### src/rtl/branch_redirect_ctrl.sv
// branch_redirect_ctrl: turns a resolved EX-stage branch or jump into a
// PC redirect followed by a programmable number of wrong-path squash cycles.
// Optional macro BRANCH_STATS_EN enables the conditional-branch counters
// br_count / br_taken_count; without it both ports read as constant 0.
module branch_redirect_ctrl #(
   parameter int XLEN          = 32,
   parameter int SQUASH_CYCLES = 1
) (
   input  logic            clk,
   input  logic            rst,
   input  logic            ex_valid,
   input  logic [2:0]      ex_itype,
   input  logic            ex_jump,
   input  logic            branchtaken,
   input  logic [XLEN-1:0] ex_target,
   input  logic            pipe_stall,
   output logic            pc_sel,
   output logic [XLEN-1:0] pc_target,
   output logic            flush_ifid,
   output logic            flush_idex,
   output logic            redirect_busy,
   output logic [31:0]     br_count,
   output logic [31:0]     br_taken_count
);

   typedef enum logic [1:0] {
      IDLE     = 2'd0,
      REDIRECT = 2'd1,
      SQUASH   = 2'd2
   } state_t;

   localparam logic [2:0] SQ_INIT = 3'(SQUASH_CYCLES);

   state_t     state;
   logic [2:0] sq_cnt;
   logic       accept;
   logic       is_br;
   logic       redirect;

   // Resolutions are only looked at in IDLE; in the other states the EX
   // stage holds wrong-path instructions.
   assign accept   = (state == IDLE) && ex_valid && !pipe_stall;
   assign is_br    = (ex_itype == 3'd4);
   assign redirect = accept && ((is_br && branchtaken) || ex_jump);

   // Redirect FSM with registered control outputs and latched target.
   always_ff @(posedge clk) begin
      if (rst) begin
         state         <= IDLE;
         sq_cnt        <= 3'd0;
         pc_target     <= '0;
         pc_sel        <= 1'b0;
         flush_ifid    <= 1'b0;
         flush_idex    <= 1'b0;
         redirect_busy <= 1'b0;
      end else begin
         case (state)
            IDLE: begin
               if (redirect) begin
                  state         <= REDIRECT;
                  pc_target     <= ex_target;
                  pc_sel        <= 1'b1;
                  flush_ifid    <= 1'b1;
                  flush_idex    <= 1'b1;
                  redirect_busy <= 1'b1;
               end
            end
            REDIRECT: begin
               if (!pipe_stall) begin
                  pc_sel     <= 1'b0;
                  flush_ifid <= 1'b0;
                  if (SQUASH_CYCLES > 0) begin
                     state         <= SQUASH;
                     sq_cnt        <= SQ_INIT;
                     flush_idex    <= 1'b1;
                     redirect_busy <= 1'b1;
                  end else begin
                     state         <= IDLE;
                     flush_idex    <= 1'b0;
                     redirect_busy <= 1'b0;
                  end
               end
            end
            SQUASH: begin
               if (!pipe_stall) begin
                  // A count of 0 cannot occur here; treating it like 1 keeps
                  // the FSM from getting stuck if it ever did.
                  if (sq_cnt <= 3'd1) begin
                     state         <= IDLE;
                     sq_cnt        <= 3'd0;
                     flush_idex    <= 1'b0;
                     redirect_busy <= 1'b0;
                  end else begin
                     sq_cnt <= sq_cnt - 3'd1;
                  end
               end
            end
            default: begin
               state         <= IDLE;
               sq_cnt        <= 3'd0;
               pc_sel        <= 1'b0;
               flush_ifid    <= 1'b0;
               flush_idex    <= 1'b0;
               redirect_busy <= 1'b0;
            end
         endcase
      end
   end

`ifdef BRANCH_STATS_EN
   // Count accepted conditional branches and the taken subset; both wrap.
   always_ff @(posedge clk) begin
      if (rst) begin
         br_count       <= 32'd0;
         br_taken_count <= 32'd0;
      end else if (accept && is_br) begin
         br_count <= br_count + 32'd1;
         if (branchtaken) begin
            br_taken_count <= br_taken_count + 32'd1;
         end
      end
   end
`else
   assign br_count       = 32'd0;
   assign br_taken_count = 32'd0;
`endif

endmodule

### config.mk
export PLATFORM = asap7
export DESIGN_NAME = branch_redirect_ctrl
export DESIGN_NICKNAME = d
export VERILOG_FILES = /design/src/rtl/branch_redirect_ctrl.sv
export SDC_FILE = /design/constraint.sdc
export NUM_CORES = 1
export LEC_CHECK = 0
export BUFFER_PORTS_ARGS = -buffer_cell BUFx2_ASAP7_75t_R
export CAP_MARGIN = 20
export CORE_ASPECT_RATIO = 1.2
export CORE_MARGIN = 2
export CORE_UTILIZATION = 45
export CORNER = BC
export CTS_CLUSTER_DIAMETER = 8
export CTS_CLUSTER_SIZE = 25
export DETAILED_ROUTE_END_ITERATION = 10
export PLACE_DENSITY = 0.82
export SLEW_MARGIN = 25
export SYNTH_ARGS = -nofsm -noshare
export SYNTH_HDL_FRONTEND = slang
export SYNTH_SLANG_ARGS = --single-unit
### constraint.sdc
# times in ps, capacitances in fF
create_clock -name clk -period 190 [get_ports clk]
set_clock_uncertainty 20 [all_clocks]
set_input_delay 38 -clock clk [delete_from_list [all_inputs] [get_ports clk]]
set_output_delay 38 -clock clk [all_outputs]
set_load 5 [all_outputs]
======== Word-level counts from Yosys, hierarchy flattened ========
Cells that the tools add are included.
cells by class
  add/subtract/negate cells ............... 1
  order comparisons ....................... 1
  equal/unequal tests ..................... 7
  mux-type cells .......................... 16
  bitwise logic cells ..................... 2
  reduce and logical (&&, ||, !) cells .... 11
operators with widths
  cell                   number
  $mux W3                3
  $pmux W3 S3            1
  $mux W2                4
  $ne A2 B2 Y1 const B   4
  $pmux W1 S3            2
  $pmux W2 S3            1
  $reduce_and A3 Y1      2
  $mux W1                5
  $logic_and A1 B1 Y1    4
  $reduce_and A4 Y1      1
  $eq A3 B3 Y1 const B   1
  $le A3 B1 Y1 const B   1
  $sub A3 B1 Y3 const B  1
  $eq A2 B1 Y1 const B   1
  $eq A2 B2 Y1 const B   1
  $logic_not A2 Y1       1
  $not A1 Y1             2
  $reduce_and A2 Y1      1
  $logic_not A1 Y1       1
  $logic_or A1 B1 Y1     1
storage, ports and cells
  register bits after elaboration ......... 39
  bits of input ports ..................... 41
  output and inout bits ................... 100
  logic and storage cells ................. 43

======== Depth between registers and ports, before layout ========
Gate-level depths: netlist of run 1.
  word-level depth ........................ 6
  gate-level depth with buffers ........... 5
  gate-level depth less buffers ........... 4

======== Worst setup path after synthesis of run 1 ========
OpenSTA, ideal clock, no wires.
  path type ............................... register to register
  start ................................... reg state[1]
  end ..................................... reg pc_target[20]
  setup time .............................. 15.2 ps
  data arrival time ....................... 142.7 ps
  required time ........................... 154.8 ps
  setup slack ............................. 12.1 ps
  cell stages (with the launch flop) ...... 5
  path buffers ............................ 1
  period minus slack after synthesis ...... 177.9 ps
  cells stage by stage .................... DFFHQNx1 > AND4x2 > BUFx3 > AO21x1 > OA211x2
between the ends
  longest elaborated chain between the ends .. 5
ends and longest elaborated chain
  what                                  RTL line  source
  start: declaration                    34        state_t state;
  start signal: assignment              49        state <= IDLE;
  start signal: assignment              60        state <= REDIRECT;
  start signal: assignment              73        state <= SQUASH;
  $logic_not A2 Y1 *                    42, 57
  $logic_and A1 B1 Y1 (2 in a row)      42        assign accept = (state == IDLE) && ex_valid && !pipe_stall;
  $logic_and A1 B1 Y1                   44        assign redirect = accept && ((is_br && branchtaken) || ex_jump);
  $reduce_and A2 Y1 (no source line) *  --
  end signal: assignment                61        pc_target <= ex_target;
  end: declaration                      18        output logic [XLEN-1:0] pc_target,
Mark *: on every way between the ends. The rest lies on a longest branch, timed or not.
A chain may end at the register's enable or synchronous reset.

======== Final worst setup path of run 1 ========
  start ................................... reg flush_ifid
  end ..................................... out flush_ifid
RTL lines
  what                      RTL line  source
  start: declaration        19        output logic flush_ifid,
  start signal: assignment  53        flush_ifid <= 1'b0;
  start signal: assignment  63        flush_ifid <= 1'b1;
  start signal: assignment  71        flush_ifid <= 1'b0;
No word-level cell between the ends.

==> flow_summary.yaml, run 1 <==
clocking:
  clock_path_buffers: 2
  clock_sinks: 39
  cts_buffers: 5
  path_clk_slew_ps: 27
  root_buffer: "BUFx2"
  clock_latency_ps: 39
  htreeDepth: 2
  post_cts_resized: 0
  cts_tree: "done"
yosys:
  synth.cell_area_sq_um: 28.8
  ys_seq_elements: 39
  yosysSeqAreaShare_pct: 39.4
  avgSynthCellArea_sq_um: 0.114
  yosys_warnings: 1
  syn_inst: 253
  synth.distinct_cells: 23
floorplan:
  dieArea_sq_um: 144
  coreArea_sq_um: 60.6
  die_h_um: 12.8
  rows: 31
  chipWidth_um: 11.3
  start_util_pct: 47.6
  ioPinCount: 141
global_routing:
  m4_usage_pct: 3.84
  grt_use_total_pct: 6.40
  m3_usage_pct: 12.6
  grt_pass1_vias: 2394
  grt_pass1_wl_mm: 1.19
  grt.m2_usage_pct: 11.6
  grt_max_degree: 24
  busiest_layer: "M3"
  overflow: 0
timing:
  final.setup.tns_ps: 0
  hold_viol: 0
  drv_slew: 0
  relSlewSlack_pct: 89.4
  period_needed_ps: 170
  worstMarginPinSlew_ps: 33.9
  period_share_pct: 89.5
  setup_ws_ps: 20.0
  finalSetupViolations: 0
  rsz0062_at_grt: "false"
  fmax_ghz: 5.88
final_layout:
  final_common_cell: "BUFx2"
  antenna_cells: 0
  syn_to_final_growth_pct: 31.2
  final_util_pct: 62.5
  fin_nets: 410
  layout_common_cells: "BUFx2, TIELOx1, INVx1, DFFHQNx1, AO21x1"
  final_cells: 432
  layout-drive-gt1-share_pct: 48.4
detailed_routing:
  drt_iter0_drc: 69
  wl_m3_um: 340
  wl_m2_um: 266
  antenna_left: 0
  wire_per_inst_um: 1.82
  m4_length_um: 99
  vias: 2410
  drcViolationCount: 0
  routed_wl_um: 788
  dr.pass1.iters: 2
  avgViaCountPerCell: 5.58
critical_path:
  worstPathRequired_ps: 132
  r2r-end: "pc_target[12]"
  r2r_start: "state[1]"
  cp.arrival_ps: 112
  critPathLaunch: "flush_ifid"
  critPathLaunchType: "register"
  r2r_cells: 4
  endpoint_kind: "output pin"
  critPathKind: "register to output pin"
  worstSetupEndpoint: "flush_ifid"
  reg2reg_slack_ps: 23
  crit_path_max_fanout: 2
power_and_ir_drop:
  swShare_pct: 32.9
  combPwrFrac_pct: 29.7
  p_sw_w: 0.000247
  internal_power_w: 0.000505
  p_seq_share_pct: 44.6
  power_leakage_nw: 22.1
  ir_drop_v: 0.00475
  p_per_area_mw_per_mm2: 19900
  p_total_w: 0.000752
  p_clk_share_pct: 25.6
worst_hold_path:
  min_path_type: "primary input to register"
placed_design:
  dp_slack_ps: 4.35
  dp_hpwl_um: 644
  place_congestion: 0.523
  port_buffers: 76
  placedCellCount: 390
flow_run:
  cap_viol_max_count: 0
outcome:
  status: "complete, no violations"
-- worst min-delay path by stage --
| stage | startpoint | to | cells after the start |
|---|---|---|---|
| CTS | ex_valid | redirect_busy | 3 |
| detailed placement | sq_cnt[2] | sq_cnt[2] | 2 |
| global route | ex_valid | redirect_busy | 3 |
| finish | ex_valid | redirect_busy | 3 |
| floorplan | rst | flush_ifid | 1 |
| global placement | sq_cnt[2] | sq_cnt[2] | 2 |
-- state kept, by name, indices dropped and copies added (netlist names) --
register / flops
pc_target: 32
sq_cnt: 3
state: 2
flush_ifid: 1
redirect_busy: 1
-- worst max-delay path, stage by stage (launching register included) --
cell and delay (ps):
DFFHQNx1 42, INVx1 10, BUFx2 21
-- layout make-up --
type	count	area, sq um
clock buffer	7	0.714
clock inverter	1	0.0729
fill	337	22.7
inverter	40	1.76
multi-input combinational	94	9.64
sequential	39	11.4
tap	62	1.81
tie	64	2.80
timing repair buffer	125	9.68
-- cell usage after synthesis --
cell      instances  area, sq um
OR4x1             1        0.102
AND2x2            2        0.175
DFFHQNx1         39         11.4
NOR2x1            4        0.350
NAND2x2           1        0.146
OA211x2          34         3.97
BUFx3             3        0.262
AND4x2            1        0.117
INVx1            39         1.71
AOI21x1           1        0.117
MAJx2             1        0.131
BUFx2            73         5.32
AND3x1            4        0.350
INVx2             1       0.0583
AO21x2            1        0.102
OR2x2             1       0.0875
OA31x2            1        0.219
BUFx6f            3        0.437
OA21x2            3        0.306
AO32x1            2        0.233
TIELOx1           1       0.0437
AO21x1           35         3.06
NAND2x1           2        0.175
-- cells by family (layout without fill, tap and decap cells) --
kind of cell,count (synthesis),after routing,share of synthesized area [%]
compound gates,77,77,27.8
fa+ha+maj,1,1,0.455
buf+inv,119,173,27.0
flops,39,39,39.4
other cells,1,64,0.152
simple gates,16,16,5.21
-- stage by stage --
stage,hold WS [ps],instance area (sq um)
after global routing,2.80,37.8
after CTS,3.58,37.8
final,4.48,37.8
after detailed placement,21.5,34.6
after floorplan,12.7,31.6
after global placement,21.3,34.6
-- metal layers --
metal	share of wire [%]	vias to the layer above
M1	-	931
M2	34	1179
M3	43	215
M4	13	85
M5	10	0
M6	0	0
M7	0	-
-- what timing repair did --
action / in CTS / in global routing
setup buffers: 0 / 0
endpoints found under the hold margin: 35 / 0
hold buffers: 34 / 0
-- power groups by stage --
stage	Clock, W	Combinational [W]	Sequential (W)
final	0.000193	0.000224	0.000335
after global routing	0.000204	0.000234	0.000336
after CTS	0.000196	0.000222	0.000335
after detailed placement	0	0.000206	0.000348
after global placement	0	0.000205	0.000347
after floorplan	0	0.000185	0.000347
Power figures use the tool's default switching activity.
==> run 2, diff against run 1 <==
- CTS_BUF_LIST: not set -> BUFx8_ASAP7_75t_R BUFx16f_ASAP7_75t_R
==> flow_summary.yaml, run 2 (synthesis gave the netlist of run 1 again) <==
final_layout:
  top_register: "pc_target"
  reg_top3: "pc_target (32), sq_cnt (3), state (2)"
  syn_to_final_growth_pct: 24.5
  layout-drive-gt1-share_pct: 43.5
  antenna_cells: 0
  layout_common_cells: "BUFx2, TIELOx1, INVx1, DFFHQNx1, AO21x1"
  final_common_cell: "BUFx2"
  largest_register_ffs: 32
  design_area_sq_um: 35.9
  fin_nets: 378
power_and_ir_drop:
  power_leakage_nw: 21.1
  p_total_w: 0.000805
  p_per_area_mw_per_mm2: 22400
  p_clk_share_pct: 32.1
  swShare_pct: 30.8
  p_seq_share_pct: 42.0
  combPwrFrac_pct: 25.9
  p_sw_w: 0.000248
  internal_power_w: 0.000557
  ir_drop_v: 0.00458
clocking:
  cts_tree: "done"
  htreeDepth: 2
  clock_sinks: 39
  path_clk_slew_ps: 13
  root_buffer: "BUFx8"
  clock_latency_ps: 36
  cts_buffers: 5
  post_cts_resized: 0
  clock_path_buffers: 2
placed_design:
  dp_hpwl_um: 644
  post_dp_cell_area_sq_um: 34.6
  place_congestion: 0.523
  dp_slack_ps: 4.35
  port_buffers: 76
critical_path:
  critPathKind: "register to output pin"
  cp.arrival_ps: 106
  endpoint_kind: "output pin"
  crit_path_max_fanout: 2
  worstPathRequired_ps: 132
  critPathLaunchType: "register"
timing:
  finalSetupViolations: 0
  fmax_ghz: 6.09
  relSlewSlack_pct: 89.4
  final.setup.tns_ps: 0
  rsz0062_at_grt: "false"
  period_needed_ps: 164
  drv_slew: 0
  period_share_pct: 86.4
  worstMarginPinSlew_ps: 33.9
  setup_ws_ps: 25.9
  hold_viol: 0
  holdWs_ps: 1.33
floorplan:
  start_util_pct: 47.6
  rows: 31
  ioPinCount: 141
  coreArea_sq_um: 60.6
  dieArea_sq_um: 144
  chipWidth_um: 11.3
  die_h_um: 12.8
detailed_routing:
  drt_iter0_drc: 63
  drcViolationCount: 0
  avgViaCountPerCell: 5.61
  antenna_left: 0
  vias: 2242
  wire_per_inst_um: 1.90
  dr.pass1.iters: 2
  routed_wl_um: 761
global_routing:
  grt_pass1_vias: 2218
  grt_max_degree: 24
  grt_use_total_pct: 6.08
  grt_pass1_wl_mm: 1.12
  overflow: 0
worst_hold_path:
  min_path_type: "primary input to register"
flow_run:
  cap_viol_max_count: 0
outcome:
  status: "complete, no violations"
## run 2: final cells by class
cell class                      count  area [sq um]
Clock buffer                        6          1.05
Inverter                           40          1.76
Tap cell                           62          1.81
Clock inverter                      2         0.131
Timing Repair Buffer               93          7.35
Multi-Input combinational cell     94          9.64
Sequential cell                    39          11.4
Fill cell                         367          24.7
Tie cell                           64          2.80
## run 2: through the flow
stage	instances	util, %
detailed placement	390	57.1
CTS	399	59.2
floorplan	316	-
global route	400	59.3
global placement	390	57.1
finish	400	59.3
## run 2: power by group through the flow
stage	combinational [W]	clock, W	sequential [W]
after global routing	0.000218	0.000270	0.000339
after floorplan	0.000185	0	0.000347
after detailed placement	0.000206	0	0.000348
final	0.000208	0.000258	0.000338
after global placement	0.000205	0	0.000347
after CTS	0.000207	0.000260	0.000338
## run 2: path summary, 6_finish.rpt
kind                       from             to  slack (ps)  depth (start not counted)
hold reg to reg       sq_cnt[2]      sq_cnt[2]          22                          2
setup / recovery     flush_ifid     flush_ifid          26                          2
hold / removal    ex_target[29]  pc_target[29]           1                          2
setup reg to reg       state[1]   pc_target[5]          27                          4
## run 2: routing by layer
| layer | track usage [%] | wire (um) | vias to the layer above |
|---|---|---|---|
| M1 | - | - | 867 |
| M2 | 11.0 | 253 | 1083 |
| M3 | 11.5 | 317 | 204 |
| M4 | 3.92 | 103 | 88 |
| M7 | 0 | 0 | - |
| M6 | 0 | 0 | 0 |
| M5 | 3.62 | 86 | 0 |
## run 2: critical path, stage by stage (launching register included)
cell and delay, ps:
DFFHQNx1 38, INVx1 10, BUFx2 21
## run 2: what timing repair did
action                                 CTS  global route
endpoints found under the hold margin    1             1
setup buffers                            0             0
hold buffers                             1             1
